--- config.mk ---
export PLATFORM = asap7
export DESIGN_NAME = blur_scheduler
export DESIGN_NICKNAME = d
export VERILOG_FILES = /design/src/rtl/blur_scheduler_pkg.sv /design/src/rtl/blur_scheduler_pass_watchdog.sv /design/src/rtl/blur_scheduler.sv
export SDC_FILE = /design/constraint.sdc
export NUM_CORES = 1
export LEC_CHECK = 0
export ABC_AREA = 1
export BUFFER_PORTS_ARGS = -buffer_cell BUFx2_ASAP7_75t_R
export CORE_MARGIN = 0.75
export CORE_UTILIZATION = 45
export CORNER = BC
export CTS_BUF_LIST = BUFx8_ASAP7_75t_R
export CTS_CLUSTER_SIZE = 12
export DETAILED_ROUTE_END_ITERATION = 8
export PLACE_DENSITY = 0.73
export SETUP_SLACK_MARGIN = 20.0
export SYNTH_ARGS = -nofsm -noshare
export SYNTH_HDL_FRONTEND = slang
export SYNTH_SLANG_ARGS = --single-unit
export TNS_END_PERCENT = 30
--- constraint.sdc ---
# times in ps, capacitances in fF
create_clock -name clk_in -period 240 [get_ports clk_in]
set_input_delay 12 -clock clk_in [delete_from_list [all_inputs] [get_ports clk_in]]
set_output_delay 12 -clock clk_in [all_outputs]
set_load 3 [all_outputs]
--- src/rtl/blur_scheduler_pkg.sv ---
// Shared types and constants for the blur pass scheduler.
package blur_sched_pkg;

   typedef enum logic [2:0] {
      IDLE   = 3'd0,
      LAUNCH = 3'd1,
      WAIT   = 3'd2,
      DONE   = 3'd3,
      ERROR  = 3'd4
   } state_e;

   // Cycles from bank read enable to data on the bank data bus.
   localparam int BRAM_RD_LATENCY = 2;

endpackage

--- src/rtl/blur_scheduler_pass_watchdog.sv ---
// Per-pass watchdog: saturating cycle counter with an expiry flag.
module pass_watchdog #(
   parameter int TIMEOUT = 65536
) (
   input  logic clk_in,
   input  logic rst_in,
   input  logic clr_i,
   input  logic en_i,
   output logic expired_o
);

   localparam int CW = $clog2(TIMEOUT) + 1;
   localparam logic [CW-1:0] LIMIT = CW'(TIMEOUT - 1);

   logic [CW-1:0] cnt_q, cnt_d, cnt_inc;

   // Saturate so a stalled enable can never wrap back under the limit.
   assign cnt_inc = (&cnt_q) ? cnt_q : cnt_q + 1'b1;

   // Expiry fires in the cycle the count would step onto TIMEOUT-1, so the
   // caller leaves its wait state exactly TIMEOUT cycles after the clear.
   assign expired_o = en_i && (cnt_inc >= LIMIT);

   // Next count: clear wins over enable.
   always_comb begin
      cnt_d = cnt_q;
      if (clr_i)     cnt_d = '0;
      else if (en_i) cnt_d = cnt_inc;
   end

   // Counter register.
   always_ff @(posedge clk_in or negedge rst_in) begin
      if (!rst_in) cnt_q <= '0;
      else         cnt_q <= cnt_d;
   end

endmodule

--- src/rtl/blur_scheduler.sv ---
// Octave pass sequencer for the blur engine: bank selection, shared read
// port arbitration between engine and host, and a hung-engine watchdog.
module blur_scheduler
   import blur_sched_pkg::*;
#(
   parameter int BIT_DEPTH  = 8,
   parameter int WIDTH      = 64,
   parameter int HEIGHT     = 64,
   parameter int NUM_SCALES = 5,
   parameter int TIMEOUT    = 65536,
   localparam int AW = $clog2(WIDTH * HEIGHT),
   localparam int BW = $clog2(NUM_SCALES)
) (
   input  logic          clk_in,
   input  logic          rst_in,
   input  logic          start_in,
   input  logic          clear_err_in,
   output logic          done_out,
   output logic          busy_out,
   output logic          error_out,
   output logic [BW-1:0] pass_idx_out,
   output logic          blur_start_out,
   input  logic          blur_done_in,
   input  logic [AW-1:0] eng_rd_addr_in,
   input  logic          eng_rd_valid_in,
   input  logic          host_rd_req_in,
   input  logic [BW-1:0] host_rd_bank_in,
   input  logic [AW-1:0] host_rd_addr_in,
   output logic          host_rd_grant_out,
   output logic          host_rd_valid_out,
   output logic [BW-1:0] bram_rd_bank_out,
   output logic [AW-1:0] bram_rd_addr_out,
   output logic          bram_rd_en_out,
   output logic [BW-1:0] bram_wr_bank_out
);

   localparam logic [BW-1:0] LAST_PASS = BW'(NUM_SCALES - 2);

   if (NUM_SCALES < 2 || BIT_DEPTH < 1) begin : g_param_check
      $error("blur_scheduler: NUM_SCALES must be >= 2 and BIT_DEPTH >= 1");
   end

   state_e        state_q, state_d;
   logic [BW-1:0] pass_q, pass_d;
   logic          wd_clr, wd_en, wd_exp;
   logic          eng_owns, host_owns, bank_ok, grant;
   logic [BRAM_RD_LATENCY:1] vld_pipe_q, vld_pipe_d;

   pass_watchdog #(.TIMEOUT(TIMEOUT)) u_wd (
      .clk_in    (clk_in),
      .rst_in    (rst_in),
      .clr_i     (wd_clr),
      .en_i      (wd_en),
      .expired_o (wd_exp)
   );

   // Pass sequencing: next state, pass index and watchdog control.
   always_comb begin
      state_d        = state_q;
      pass_d         = pass_q;
      wd_clr         = 1'b0;
      wd_en          = 1'b0;
      blur_start_out = 1'b0;
      done_out       = 1'b0;
      unique case (state_q)
         IDLE: begin
            if (start_in) begin
               state_d = LAUNCH;
               pass_d  = '0;
            end
         end
         LAUNCH: begin
            blur_start_out = 1'b1;
            wd_clr         = 1'b1;
            state_d        = WAIT;
         end
         WAIT: begin
            wd_en = 1'b1;
            // A completion in the expiry cycle still counts as success.
            if (blur_done_in) begin
               if (pass_q == LAST_PASS) begin
                  state_d = DONE;
               end else begin
                  pass_d  = pass_q + 1'b1;
                  state_d = LAUNCH;
               end
            end else if (wd_exp) begin
               state_d = ERROR;
            end
         end
         DONE: begin
            done_out = 1'b1;
            pass_d   = '0;
            state_d  = IDLE;
         end
         ERROR: begin
            if (clear_err_in) begin
               pass_d  = '0;
               state_d = IDLE;
            end
         end
         default: begin
            pass_d  = '0;
            state_d = IDLE;
         end
      endcase
   end

   // State and pass index registers.
   always_ff @(posedge clk_in or negedge rst_in) begin
      if (!rst_in) begin
         state_q <= IDLE;
         pass_q  <= '0;
      end else begin
         state_q <= state_d;
         pass_q  <= pass_d;
      end
   end

   assign busy_out         = (state_q != IDLE);
   assign error_out        = (state_q == ERROR);
   assign pass_idx_out     = pass_q;
   assign bram_wr_bank_out = (state_q == LAUNCH || state_q == WAIT) ? pass_q + 1'b1 : '0;

   // Host only owns the port between octaves; reset forces every output low.
   assign eng_owns  = (state_q == LAUNCH || state_q == WAIT || state_q == ERROR);
   assign host_owns = rst_in && (state_q == IDLE || state_q == DONE);
   assign bank_ok   = (32'(host_rd_bank_in) < NUM_SCALES);

   // Shared read-port mux.
   always_comb begin
      grant            = 1'b0;
      bram_rd_bank_out = '0;
      bram_rd_addr_out = '0;
      bram_rd_en_out   = 1'b0;
      if (eng_owns) begin
         bram_rd_bank_out = pass_q;
         bram_rd_addr_out = eng_rd_addr_in;
         bram_rd_en_out   = eng_rd_valid_in;
      end else if (host_owns) begin
         grant            = host_rd_req_in && bank_ok;
         bram_rd_bank_out = host_rd_bank_in;
         bram_rd_addr_out = host_rd_addr_in;
         bram_rd_en_out   = grant;
      end
   end

   assign host_rd_grant_out = grant;

   // Grants ride a shift register matching BRAM latency; in-flight reads
   // finish regardless of later state changes.
   always_comb begin
      vld_pipe_d = {vld_pipe_q[BRAM_RD_LATENCY-1:1], grant};
   end

   // Read-valid pipeline register.
   always_ff @(posedge clk_in or negedge rst_in) begin
      if (!rst_in) vld_pipe_q <= '0;
      else         vld_pipe_q <= vld_pipe_d;
   end

   assign host_rd_valid_out = vld_pipe_q[BRAM_RD_LATENCY];

endmodule

--- asap7_excerpts/config.mk ---
# Excerpt of asap7/config.mk
# A value set with ?= is a default, which the design's own settings replace.
export DONT_USE_CELLS          = *x1p*_ASAP7* *xp*_ASAP7*
export DONT_USE_CELLS          += SDF* ICG*
export PLACE_DENSITY ?= 0.60
export MIN_ROUTING_LAYER       ?= M2
export MIN_CLK_ROUTING_LAYER   ?= M4
export MAX_ROUTING_LAYER       ?= M7
--- asap7_excerpts/tech.lef ---
# Excerpt of asap7/lef/asap7_tech_1x_201209.lef
LAYER M1
  TYPE ROUTING ;
  DIRECTION VERTICAL ;
  PITCH 0.036 ;
  WIDTH 0.018 ;
END M1
LAYER M2
  TYPE ROUTING ;
  DIRECTION HORIZONTAL ;
  WIDTH 0.018 ;
  PITCH 0.045 0.036 ;
END M2
LAYER M3
  TYPE ROUTING ;
  DIRECTION VERTICAL ;
  PITCH 0.036 ;
  WIDTH 0.018 ;
END M3
LAYER M4
  TYPE ROUTING ;
  DIRECTION HORIZONTAL ;
  PITCH 0.048 ;
  WIDTH 0.024 ;
END M4
LAYER M5
  TYPE ROUTING ;
  DIRECTION VERTICAL ;
  PITCH 0.048 ;
  WIDTH 0.024 ;
END M5
LAYER M6
  TYPE ROUTING ;
  DIRECTION HORIZONTAL ;
  PITCH 0.064 ;
  WIDTH 0.032 ;
END M6
LAYER M7
  TYPE ROUTING ;
  DIRECTION VERTICAL ;
  PITCH 0.064 ;
  WIDTH 0.032 ;
  TYPE ROUTING ;
  DIRECTION VERTICAL ;
END M7
# Excerpt of asap7/lef/asap7sc7p5t_28_R_1x_220121a.lef
SITE asap7sc7p5t
  CLASS CORE ;
  SIZE 0.054 BY 0.270 ;
END asap7sc7p5t
--- asap7_excerpts/setRC.tcl ---
# Excerpt of asap7/setRC.tcl
# Resistance in kohm and capacitance in fF, per um of wire. Final timing uses extracted values instead.
set_layer_rc -layer M2 -resistance 4.62311E-02 -capacitance 1.84542E-01
set_layer_rc -layer M3 -resistance 3.63251E-02 -capacitance 1.53955E-01
set_layer_rc -layer M4 -resistance 2.03083E-02 -capacitance 1.89434E-01
set_layer_rc -layer M5 -resistance 1.93005E-02 -capacitance 1.71593E-01
set_layer_rc -layer M6 -resistance 1.18619E-02 -capacitance 1.76146E-01
set_layer_rc -layer M7 -resistance 1.25311E-02 -capacitance 1.47030E-01
set_wire_rc -signal -resistance 3.23151E-02 -capacitance 1.73323E-01
set_wire_rc -clock -resistance 5.13971E-02 -capacitance 1.44549E-01
--- asap7_excerpts/cells.lib ---
/* Excerpt of the cell library that the flow read, with its values unchanged. It holds, for a
   selection of cell families, the type with the most instances after synthesis of the first run.
   Some cells of the worst setup path after layout of the first run are included. Delay tables are
   given for some arcs of that path. Further tables are examples, with their first few index points
   only. Units and nominal conditions, the same in each file, are given once. Everything else is
   left out. */
/* asap7/lib/NLDM/asap7sc7p5t_INVBUF_RVT_FF_nldm_220122.lib.gz */
library (asap7sc7p5t_INVBUF_RVT_FF_nldm_211120) {
  delay_model : table_lookup;
  capacitive_load_unit (1,ff);
  leakage_power_unit : "1pW";
  time_unit : "1ps";
  voltage_unit : "1V";
  nom_temperature : 0;
  nom_voltage : 0.77;
  operating_conditions (PVT_0P77V_0C) {
    process : 1;
    temperature : 0;
    voltage : 0.77;
  }
  lu_table_template (delay_template_7x7_x1) {
    variable_1 : input_net_transition;
    variable_2 : total_output_net_capacitance;
  }
  cell (INVx1_ASAP7_75t_R) {
    area : 0.04374;
    leakage_power () {
      value : 32.6162;
    }
    pin (Y) {
      direction : output;
      function : "!A";
      timing () {
        related_pin : "A";
        timing_sense : negative_unate;
        timing_type : combinational;
        cell_rise (delay_template_7x7_x1) {
          index_1 ("5, 10, 20, 40, 80, 160, 320");
          index_2 ("0.72, 1.44, 2.88, 5.76, 11.52, 23.04, 46.08");
          values ( \
            "5.14806, 7.10554, 10.9386, 18.4988, 33.611, 63.8098, 124.057", \
            "6.61307, 8.77241, 12.5882, 20.1878, 35.2695, 65.3812, 125.717", \
            "8.68634, 11.5546, 16.0743, 23.6779, 38.7117, 68.7532, 129.057", \
            "11.5826, 15.3862, 21.4407, 30.6086, 45.8807, 76.0423, 136.01", \
            "15.5679, 20.7902, 28.861, 41.2033, 59.6935, 89.9615, 149.886", \
            "21.3729, 28.3053, 39.0587, 55.8996, 80.5968, 117.616, 178.899", \
            "30.1036, 39.2435, 53.6985, 75.924, 109.691, 159.007, 233.942" \
          );
        }
      }
    }
    pin (A) {
      direction : input;
      capacitance : 0.683716;
    }
  }
}
/* asap7/lib/NLDM/asap7sc7p5t_SIMPLE_RVT_FF_nldm_211120.lib.gz */
library (asap7sc7p5t_SIMPLE_RVT_FF_nldm_250407) {
  lu_table_template (delay_template_7x7) {
    variable_1 : input_net_transition;
    variable_2 : total_output_net_capacitance;
  }
  power_lut_template (power_template_7x7) {
    variable_1 : input_transition_time;
    variable_2 : total_output_net_capacitance;
  }
  cell (NAND2x1_ASAP7_75t_R) {
    area : 0.08748;
    cell_leakage_power : 73.0228;
    leakage_power () {
      value : 73.0228;
    }
    pin (Y) {
      direction : output;
      function : "(!A) + (!B)";
      internal_power () {
        related_pin : "B";
        rise_power (power_template_7x7) {
          index_1 ("5, 10, 20");
          index_2 ("0.72, 1.44");
          values ( \
            "0.258992, 0.283162", \
            "0.236216, 0.257186", \
            "0.228164, 0.240709" \
          );
        }
      }
    }
    pin (A) {
      direction : input;
      capacitance : 1.07898;
    }
    pin (B) {
      direction : input;
      capacitance : 1.08055;
    }
  }
  cell (NOR2x1_ASAP7_75t_R) {
    area : 0.08748;
    pin (Y) {
      direction : output;
      function : "(!A * !B)";
      timing () {
        related_pin : "B";
        timing_sense : negative_unate;
        timing_type : combinational;
        cell_fall (delay_template_7x7) {
          index_1 ("5, 10, 20, 40, 80, 160, 320");
          index_2 ("0.72, 1.44, 2.88, 5.76, 11.52, 23.04, 46.08");
          values ( \
            "5.76459, 7.58798, 11.061, 17.8188, 31.1867, 57.8425, 111.108", \
            "7.09374, 9.07232, 12.5792, 19.3799, 32.7821, 59.4597, 112.744", \
            "8.81029, 11.4265, 15.6103, 22.5113, 35.9617, 62.696, 115.993", \
            "11.1162, 14.5169, 20.0074, 28.5541, 42.3803, 69.1332, 122.453", \
            "14.1667, 18.6409, 25.8586, 37.1815, 54.4579, 82.1005, 135.469", \
            "18.2503, 24.149, 33.5791, 48.4299, 71.3225, 106.142, 161.47", \
            "23.5388, 31.4111, 43.8414, 63.4648, 93.5587, 139.744, 209.659" \
          );
        }
      }
    }
    pin (A) {
      direction : input;
      capacitance : 1.08944;
    }
    pin (B) {
      direction : input;
      capacitance : 1.10419;
    }
  }
}
/* asap7/lib/NLDM/asap7sc7p5t_SEQ_RVT_FF_nldm_220123.lib */
library (asap7sc7p5t_SEQ_RVT_FF_nldm_220123) {
  power_lut_template (passive_power_template_7x1) {
    variable_1 : input_transition_time;
  }
  cell (DFFASRHQNx1_ASAP7_75t_R) {
    area : 0.37908;
    leakage_power () {
      value : 190.671;
    }
    pin (QN) {
      direction : output;
      function : "IQN";
    }
    pin (CLK) {
      direction : input;
      capacitance : 0.503152;
      internal_power () {
        when : "(!D * !RESETN * !SETN * !QN)";
        rise_power (passive_power_template_7x1) {
          index_1 ("5, 10");
          values ( \
            "0.3345, 0.32966" \
          );
        }
      }
    }
    pin (D) {
      direction : input;
      capacitance : 0.623429;
    }
    pin (RESETN) {
      direction : input;
      capacitance : 0.802909;
    }
    pin (SETN) {
      direction : input;
      capacitance : 1.16446;
    }
    ff (IQN,IQNN) {
      clear : "!SETN";
      clocked_on : "CLK";
      next_state : "!D";
      preset : "!RESETN";
    }
  }
}
=== The excerpt's cells in the synthesized netlist of the first run ===
{| class="wikitable"
|+ Instances and area
! library cell !! count !! area (um^2)
|-
| INVx1 || 37 || 1.618
|-
| DFFASRHQNx1 || 25 || 9.477
|-
| NAND2x1 || 23 || 2.012
|-
| NOR2x1 || 15 || 1.312
|-
| other types (25) || 127 || 15.542
|-
| all cells || 227 || 29.962
|}

=== Slew, load and delay along the final worst setup path of the first run ===
Loads are pin plus wire capacitance. Wire resistance can move a delay away from a plain table lookup.

* Path kind: flip-flop to flip-flop
* Launch clock arrival: 34.9 ps

{| class="wikitable"
|+ Arc by arc
! library cell !! arc !! edge in and out !! wire delay to the input (ps) !! input slew (ps) !! load capacitance (fF) !! cell delay (ps) !! arrival at the output (ps)
|-
| DFFASRHQNx1 || CLK -> QN || rise -> rise || 0.0 || 13.5 || 2.96 || 48.9 || 83.9
|-
| NOR2x2 || A -> Y || rise -> fall || 0.3 || 28.1 || 5.36 || 18.0 || 102.1
|-
| BUFx3 || A -> Y || fall -> fall || 0.6 || 22.2 || 3.23 || 19.2 || 122.0
|-
| AND3x4 || A -> Y || fall -> fall || 0.3 || 9.3 || 2.64 || 18.1 || 140.3
|-
| NAND2x1 || B -> Y || fall -> rise || 0.7 || 8.9 || 1.94 || 10.9 || 151.9
|-
| NOR2x1 || B -> Y || rise -> fall || 0.1 || 17.5 || 2.41 || 13.3 || 165.4
|-
| INVx1 || A -> Y || fall -> rise || 0.4 || 17.3 || 1.17 || 9.8 || 175.6
|-
| AOI21x1 || A2 -> Y || rise -> fall || 0.1 || 11.8 || 3.03 || 12.0 || 187.6
|-
| NOR3x1 || C -> Y || fall -> rise || 0.3 || 18.7 || 1.44 || 13.2 || 201.1
|-
| NAND2x1 || B -> Y || rise -> fall || 0.2 || 15.5 || 1.75 || 9.7 || 211.1
|-
| OAI21x1 || A1 -> Y || fall -> rise || 0.3 || 13.0 || 3.11 || 16.2 || 227.5
|-
| AND3x2 || C -> Y || rise -> rise || 0.3 || 24.3 || 0.66 || 21.7 || 249.4
|}

* Data arrival time: 249.5 ps
* Required time: 263.1 ps
* Path slack: 13.6 ps

==> run summary, run 1 <==
Synthesis produced 227 cells. Across all layers, the routed design uses 2524 vias. In this design, the stage delay of the slowest critical-path cell is 49 ps. The proportion of register bits with asynchronous set or reset after synthesis works out to 1.00. Power spread over the standard cell area amounts to 19100 mW/mm2. The logs give 0 for the final count of hold timing violations and 263 ps for the critical path data required time. The per-instance average area after synthesis is 0.132 um2, and the clock-pin slew on the worst setup and hold paths is 14 ps. Most used flip-flop cell after synthesis: DFFASRHQNx1. For the worst setup timing slack at the placement stage, the log shows 9.66 ps.

The tools report the via count of the first global-routing pass as 2406. The M4 usage is 0.0417. Setup slack on the critical path of the routed design comes to 13.6 ps. The number of I/O port buffers is 61, and the height of the die is 9.66 um. After detailed routing, the number of vias per cell comes to 6.20.

The floorplan step defined a die boundary enclosing 93.3 um2. Netlist area before placement: 30.0 um2. During I/O placement, the number of pins put on the boundary was 62.

STA classifies the critical path endpoint as a flop. The xor-xnor portion of the synthesized cell area was 0.0482. The fraction of the yosys area taken by sequential cells is 0.316, and the largest vdd supply drop is 5.10 mV. The die is 9.66 um wide. In this run the worst path has a maximum fanout of 4.

The tools report the total setup violations reported at the end of the flow as 0. The run gives 1 as the number of levels the H-tree was split into. The critical path is of the reg2reg type.

Leaving out fill and tap cells, the most frequent cell in the layout is BUFx2. STA classifies the critical path startpoint as a flop. The logs give 0.0941 for the global-route usage over all layers and 25 for the clock sink total. The layout cell share with drive strength beyond 1 was 0.424; the number of storage elements in the synthesis netlist was 25.

The logs give 0.186 for the global-route track usage on M3 and 0 ps for the setup total negative slack. Fraction of the mapped netlist area in compound gates: 0.256. The largest individual stage delay along the critical path comes from the cell DFFASRHQNx1. The yosys synthesis warning count came out at 1.

The tree is rooted in a BUFx8. The number of antenna diodes in the final layout is 0. The worst path in the final design needs a cycle of 226 ps, including I/O delays and setup.

Before antenna repair, the detailed router went through 4 iterations. The layer flagged by global routing as most heavily used is M2. Setup repair after global routing could not meet its margin everywhere. The area of the placeable core came out at 63.4 um2. The logs give 1.86 ps for the final setup skew and 29 for the total number of placement rows.

The wire-length estimate of the detail-placed layout is 512 um. The clock passes through at most 2 buffers. Static timing analysis puts the maximum clock frequency at 4420 MHz. The post-route antenna net violation count is 0. The critical path goes through NOR2x2 > BUFx3 > AND3x4 > NAND2x1 > NOR2x1 > INVx1 > AOI21x1 > NOR3x1 > NAND2x1 > OAI21x1 > AND3x2. The post-synthesis share of cell area spent on full adders, half adders and majority gates is 0, and the critical path buffer and inverter count is 2. The top cell family by delay on the critical path was simple AND/OR/NAND/NOR gates. Entering global routing, the biggest net connects 26 pins.

After detailed routing, the number of remaining DRC violations is 0. The number of pins with negative max-slew slack in the final report is 0. For the number of DRC violations after detailed-routing iteration 0, the log shows 39.

The first global-routing pass estimated 1100 um of wire. Initial standard-cell utilization of the core: 0.472. Clock latency on the worst-skew pair, taken at its later pin, is 35 ps. The number of clock buffers added by TritonCTS is 3. The simple-gate area share of the yosys netlist works out to 0.295. In the layout the commonest cells are 64 x BUFx2, 38 x INVx1, 32 x BUFx3. The final estimated routing congestion in global placement is 0.605, and the measured slew at the worst slew-check pin is 58.1 ps.

Largest family of logic cells by synthesized area: simple AND/OR/NAND/NOR gates. For the residual overflow from global routing, the log shows 0. The worst max-slew margin expressed relative to the limit is 0.819, and the portion of the clock cycle consumed by the worst path in the final layout is 0.943. The worst path arrival time is 249 ps. TritonCTS built the clock tree.

Synthesis instantiated 29 different standard cells from the library. The tightest min-delay check is of the in2reg type. The flow ran to the end, and the final reports show no timing, DRC or antenna violations. M2 track demand over resource in global routing: 0.209. The detailed-route wire length per cell works out to 1.69 um.

In the final design database the tool counted 384 nets. Across the run, the number of max-cap violations was 0. The most numerous cell type found on the critical path is NAND2x1. After detailed routing, the total wire length is 688 um. The layout overhead on the synthesized area is 37.3%, and the static leakage is 0.0237 uW.
## worst min-delay path, stage by stage
cell    delay [ps]
BUFx2           11
OA21x2          15
AND3x2          11
## layer usage
metal | share of wire | wire [um]
M2 | 0.36 | 251
M3 | 0.49 | 335
M4 | 0.13 | 90
M5 | 0.016 | 11
M6 | 0 | 0
M7 | 0 | 0
## timing repair
item                                    in CTS  in global routing
resized for setup                            4                  3
endpoints found under the hold margin       26                  0
setup buffers                               12                  9
hold buffers                                 3                  0
gates cloned                                 0                  0
endpoints found under the setup margin      18                 19
pin swaps                                    9                 14
## logic make-up after synthesis
| kind of cell | Yosys count |
|---|---|
| xor gates and xnor gates | 9 |
| other | 1 |
| AOI/OAI and AO/OA | 64 |
| buffers and inverters | 45 |
| DFF | 25 |
| and+or+nand+nor | 83 |
## per-stage QoR
stage	hold slack (ps)	total power [uW]	cells	instance area, um2	utilization
floorplan	-4.90	512	251	31.0	-
global placement	27.8	657	379	37.8	0.597
detailed placement	28.6	656	379	37.8	0.597
CTS	2.60	773	398	39.9	0.630
global route	1.51	815	407	41.1	0.649
finish	1.15	786	407	41.1	0.649
## path summary, 6_finish.rpt
check / from / to / slack [ps] / cells past startpoint
min in group asynchronous: rst_in / u_wd.cnt_q[4]$_DFFE_PN0P_ / 8 / 3
max reg2reg: u_wd.cnt_q[1]$_DFFE_PN0P_ / state_q[0]$_DFFE_PN0P_ / 14 / 11
min: blur_done_in / state_q[0]$_DFFE_PN0P_ / 1 / 3
min reg2reg: vld_pipe_q[1]$_DFF_PN0_ / vld_pipe_q[2]$_DFF_PN0_ / 31 / 1
max: u_wd.cnt_q[1]$_DFFE_PN0P_ / state_q[0]$_DFFE_PN0P_ / 14 / 11
max in group asynchronous: rst_in / u_wd.cnt_q[10]$_DFFE_PN0P_ / 217 / 3
## sequential cells by signal, indices dropped and copies added (netlist names)
name          cells
u_wd.cnt_q       17
pass_idx_out      3
state_q           3
vld_pipe_q        2
## Yosys cell counts, types with 7 or more instances
master,n,share of area
NOR2x2,11,0.054
AND2x2,7,0.020
OAI21x1,12,0.047
NAND2x1,23,0.067
AOI21x1,8,0.031
NOR2x1,15,0.044
AND3x1,13,0.038
AO32x1,10,0.039
XOR2x2,8,0.043
AO21x1,9,0.026
INVx1,37,0.054
DFFASRHQNx1,25,0.32
AO22x1,17,0.074
## final cells by class
type / count / area [um2]
fillers: 329 / 22.3
multi-input cells: 156 / 18.4
flip-flops and latches: 25 / 9.48
repair buffers: 102 / 8.31
well taps: 58 / 1.69
inverters: 37 / 1.62
tie cells: 25 / 1.09
clock buffers: 3 / 0.525
clock inverters: 1 / 0.0437
## power breakdown
part | switching [uW] | leakage [uW] | internal (uW)
clock network | 49.2 | 0.000473 | 57.9
registers | 19.8 | 0.00254 | 125
logic | 302 | 0.0207 | 232
No activity file was read; power rests on OpenSTA's default activity.
==> run 2, diff against run 1 <==
--- a/config.mk
+++ b/config.mk
@@ -14,7 +14,7 @@
 export CTS_CLUSTER_SIZE = 12
 export DETAILED_ROUTE_END_ITERATION = 8
 export PLACE_DENSITY = 0.73
-export SETUP_SLACK_MARGIN = 20.0
+export SETUP_SLACK_MARGIN = 50.0
 export SYNTH_ARGS = -nofsm -noshare
 export SYNTH_HDL_FRONTEND = slang
 export SYNTH_SLANG_ARGS = --single-unit
==> constraint.sdc (replaced) <==
# times in ps, capacitances in fF
create_clock -name clk_in -period 190 [get_ports clk_in]
set_input_delay 9.5 -clock clk_in [delete_from_list [all_inputs] [get_ports clk_in]]
set_output_delay 9.5 -clock clk_in [all_outputs]
set_load 3 [all_outputs]
==> run 2 against run 1 <==
  * The flow now finishes with violations (negative setup slack)
  * Sequential power is 23% higher
  * Combinational power increased by 85%
  * Total power up 66%
  * Die area stayed put
  * Clock power increased by 29%
  * Hold slack better by 1.2 ps
  * Critical path depth fell by 1
  * Utilization is 8.0 points higher
  * Via count is 6.5% higher
  * Cell area up 12%
  * Critical path type unchanged
  * Largest cell class unchanged
  * Highest routed layer unchanged
==> run summary, run 2 (synthesis gave the netlist of run 1 again) <==
The run gives 1.69 ps (was 1.86 ps) as the final setup skew. The final count of hold timing violations came out at 0 (unchanged). The static leakage came out at 0.0304 uW (was 0.0237 uW).

The measured slew at the worst slew-check pin was 58.2 ps (was 58.1 ps); the number of levels the H-tree was split into was 1 (unchanged). The area used by multi-input combinational logic was 19.3 um2 (was 18.4 um2); the number of vias in the routed layout was 2688 (was 2524). The worst setup timing slack at the placement stage is -32.7 ps (was 9.66 ps), and the number of I/O port buffers is 61 (unchanged). The clock-pin slew on the worst setup and hold paths is 14 ps (about the same), and the maximum fanout encountered on the critical timing path is 3 (was 4).

The initial standard-cell utilization of the core came out at 0.472 (unchanged). The final reports fail on negative setup slack. The run gives 4520 MHz (was 4420 MHz) as the fmax.

The flow ran to the end, but the final reports show violations. The total clock buffers created by CTS came out at 3 (unchanged). The insertion delay to the later sink of the worst-skew pair came out at 35 ps (about the same).

TritonCTS built the clock tree. The clock sink total was 25 (unchanged). The critical path data required time came out at 213 ps (was 263 ps). The total iterations of the first detailed-routing run came out at 4 (unchanged).

Number of antenna cells inserted: 0 (unchanged). The total power density per cell area is 28200 mW/mm2 (was 19100 mW/mm2). The tools report the setup total negative slack as -471 ps (was 0 ps).

The placed wire-length estimate is 538 um (was 512 um), and the critical path buffer and inverter count is 1 (was 2). Top cell family by delay on the critical path: simple AND/OR/NAND/NOR gates (unchanged). The fill cell instance count of the final layout was 310 (was 329); the worst max-slew margin expressed relative to the limit was 0.818 (was 0.819). The maximum cell stage delay along the critical path is 49 ps (about the same).

For the smallest setup slack after layout, the log shows -31.0 ps (was 13.6 ps). The run gives 0 (unchanged) as the number of pins with negative max-slew slack in the final report. Setup repair after global routing could not meet its margin everywhere. Final estimated routing congestion in global placement: 0.595 (was 0.605).

The area of the placeable core was 63.4 um2 (unchanged); the global-route usage over all layers was 0.104 (was 0.0941). Worst-case register-to-register setup slack: -31 ps (was 14 ps). The most numerous cell on the critical path was NOR2x2 (was NAND2x1). Total setup violations reported at the end of the flow: 29 (was 0). The total die area was 93.3 um2 (unchanged). Crit path cell chain: NOR2x2 > NAND2x2 > NOR2x2 > BUFx6f > XOR2x2 > AOI21x1 > NOR3x1 > NAND2x1 > OAI21x1 > AND3x2 (was NOR2x2 > BUFx3 > AND3x4 > NAND2x1 > NOR2x1 > INVx1 > AOI21x1 > NOR3x1 > NAND2x1 > OAI21x1 > AND3x2). The run gives 758 um (was 688 um) as the post-detailed-routing wire length. The register cell area after layout was 9.48 um2 (unchanged); the first-pass GRT wire length was 1200 um (was 1100 um). The tools report the post-layout instance area as 46.2 um2 (was 41.1 um2). Leading cell types in the layout, fill and taps excluded: 66 x BUFx3, 44 x BUFx2, 36 x INVx1 (was 64 x BUFx2, 38 x INVx1, 32 x BUFx3). The register name with the most flops is u_wd.cnt_q (unchanged).

The run gives 244 ps (was 249 ps) as the worst path arrival time. The layout cell share with drive strength beyond 1 works out to 0.524 (was 0.424). The tools report the via count of the first global-routing pass as 2679 (was 2406). The class of the most critical hold timing path is in2reg (unchanged). The startpoint kind of the worst setup timing path is a flop (unchanged).

For the placed cell count, the log shows 417 (was 379). Critical path class: reg2reg (unchanged). The post-route antenna net violation count came out at 0 (unchanged).

The residual overflow from global routing is 0 (unchanged), and the routed via count divided by cell count is 6.11 (was 6.20). The portion of the clock cycle consumed by the worst path in the final layout came out at 1.16 (was 0.943). The height of the die was 9.66 um (unchanged); the number of buffers on the longest clock path was 2 (unchanged).

The number of flip-flops in the largest register works out to 17 (unchanged). The I/O pin count was 62 (unchanged). For the max-cap violation count, the log shows 0 (unchanged).

For the total number of placement rows, the log shows 29 (unchanged). The largest vdd supply drop is 7.58 mV (was 5.10 mV). The number of DRC violations after detailed-routing iteration 0 is 46 (was 39). The most common library cell in the layout ignoring fill and taps was BUFx3 (was BUFx2).

Cell at the root of the clock tree: BUFx8 (unchanged). The largest net degree at the start of global routing is 26 (unchanged). The endpoint class of the critical path was a flop (unchanged). The detailed-route wire length per cell was 1.72 um (was 1.69 um). Cell at the slowest stage of the critical path: DFFASRHQNx1 (unchanged). The remaining design rule violation count was 0 (unchanged); the layout overhead on the synthesized area was 54.3% (was 37.3%). The number of standard cells in the final layout excluding fillers is 440 (was 407), and the post-route minimum period is 221 ps (was 226 ps). Width of the die: 9.66 um (unchanged).

The area after detailed placement was 41.6 um2 (was 37.8 um2). The total number of nets in the final design came out at 417 (was 384).
-- run 2: changes by cell type in the layout (fill, tap and decap cells not counted), moves of 12 or more --
| cell | previous run | this run |
|---|---|---|
| BUFx2 | 64 | 44 |
| BUFx3 | 32 | 66 |
| BUFx6f | 5 | 23 |
| AO22x1 | 17 | 5 |
| AO22x2 | 0 | 12 |
-- run 2: path summary, 6_finish.rpt --
kind	from	cells past startpoint	end
worst max-delay path	u_wd.cnt_q[4]$_DFFE_PN0P_	10	state_q[0]$_DFFE_PN0P_
worst min-delay path	host_rd_bank_in[0]	3	vld_pipe_q[1]$_DFF_PN0_
worst max register to register	u_wd.cnt_q[4]$_DFFE_PN0P_	10	state_q[0]$_DFFE_PN0P_
worst min register to register	vld_pipe_q[1]$_DFF_PN0_	1	vld_pipe_q[2]$_DFF_PN0_
max in group asynchronous	rst_in	3	u_wd.cnt_q[12]$_DFFE_PN0P_
min in group asynchronous	rst_in	3	u_wd.cnt_q[16]$_DFFE_PN0P_
-- run 2: worst min-delay path, delay by kind of cell --
family	cells	cell delay (ps)
AO/OA/AOI/OAI	1	8
buffers and inverters	1	12
AND/OR/NAND/NOR	1	20
-- run 2: report_power, final --
group,internal (uW),switching [uW]
clock network,73.3,64.9
logic,520,469
registers,158,19.9
-- run 2: layout make-up --
| cell class | instances | area share |
|---|---|---|
| tie cells | 25 | 0.0237 |
| flip-flops and latches | 25 | 0.205 |
| inverters | 37 | 0.0356 |
| multi-input cells | 157 | 0.418 |
| repair buffers | 134 | 0.269 |
| clock inverters | 1 | 0.000946 |
| well taps | 58 | 0.0366 |
| clock buffers | 3 | 0.0114 |
-- run 2: timing repair --
action                     4_1_cts  5_1_grt
pin swaps                       21       12
hold endpoints to repair        27        1
setup endpoints to repair       48       49
hold buffers                     4        1
gates resized for setup         58        9
cloned                           1        1
setup buffers                   11        1
-- run 2: metal layers --
layer  share of wire  vias up  GRT usage  wire (um)
M7                 0        -          0          0
M3              0.51      205      0.216        385
M5             0.025        0     0.0256         19
M4              0.13       19     0.0422        101
M6                 0        0          0          0
M1                 -     1045          -          -
M2              0.33     1419      0.219        250
-- run 2: stage by stage --
stage	util	total power, uW	hold WS [ps]
floorplan	-	687	-7.40
global placement	0.656	914	25.5
detailed placement	0.656	916	25.4
CTS	0.720	1250	0.318
global route	0.729	1340	0.556
finish	0.729	1300	2.37
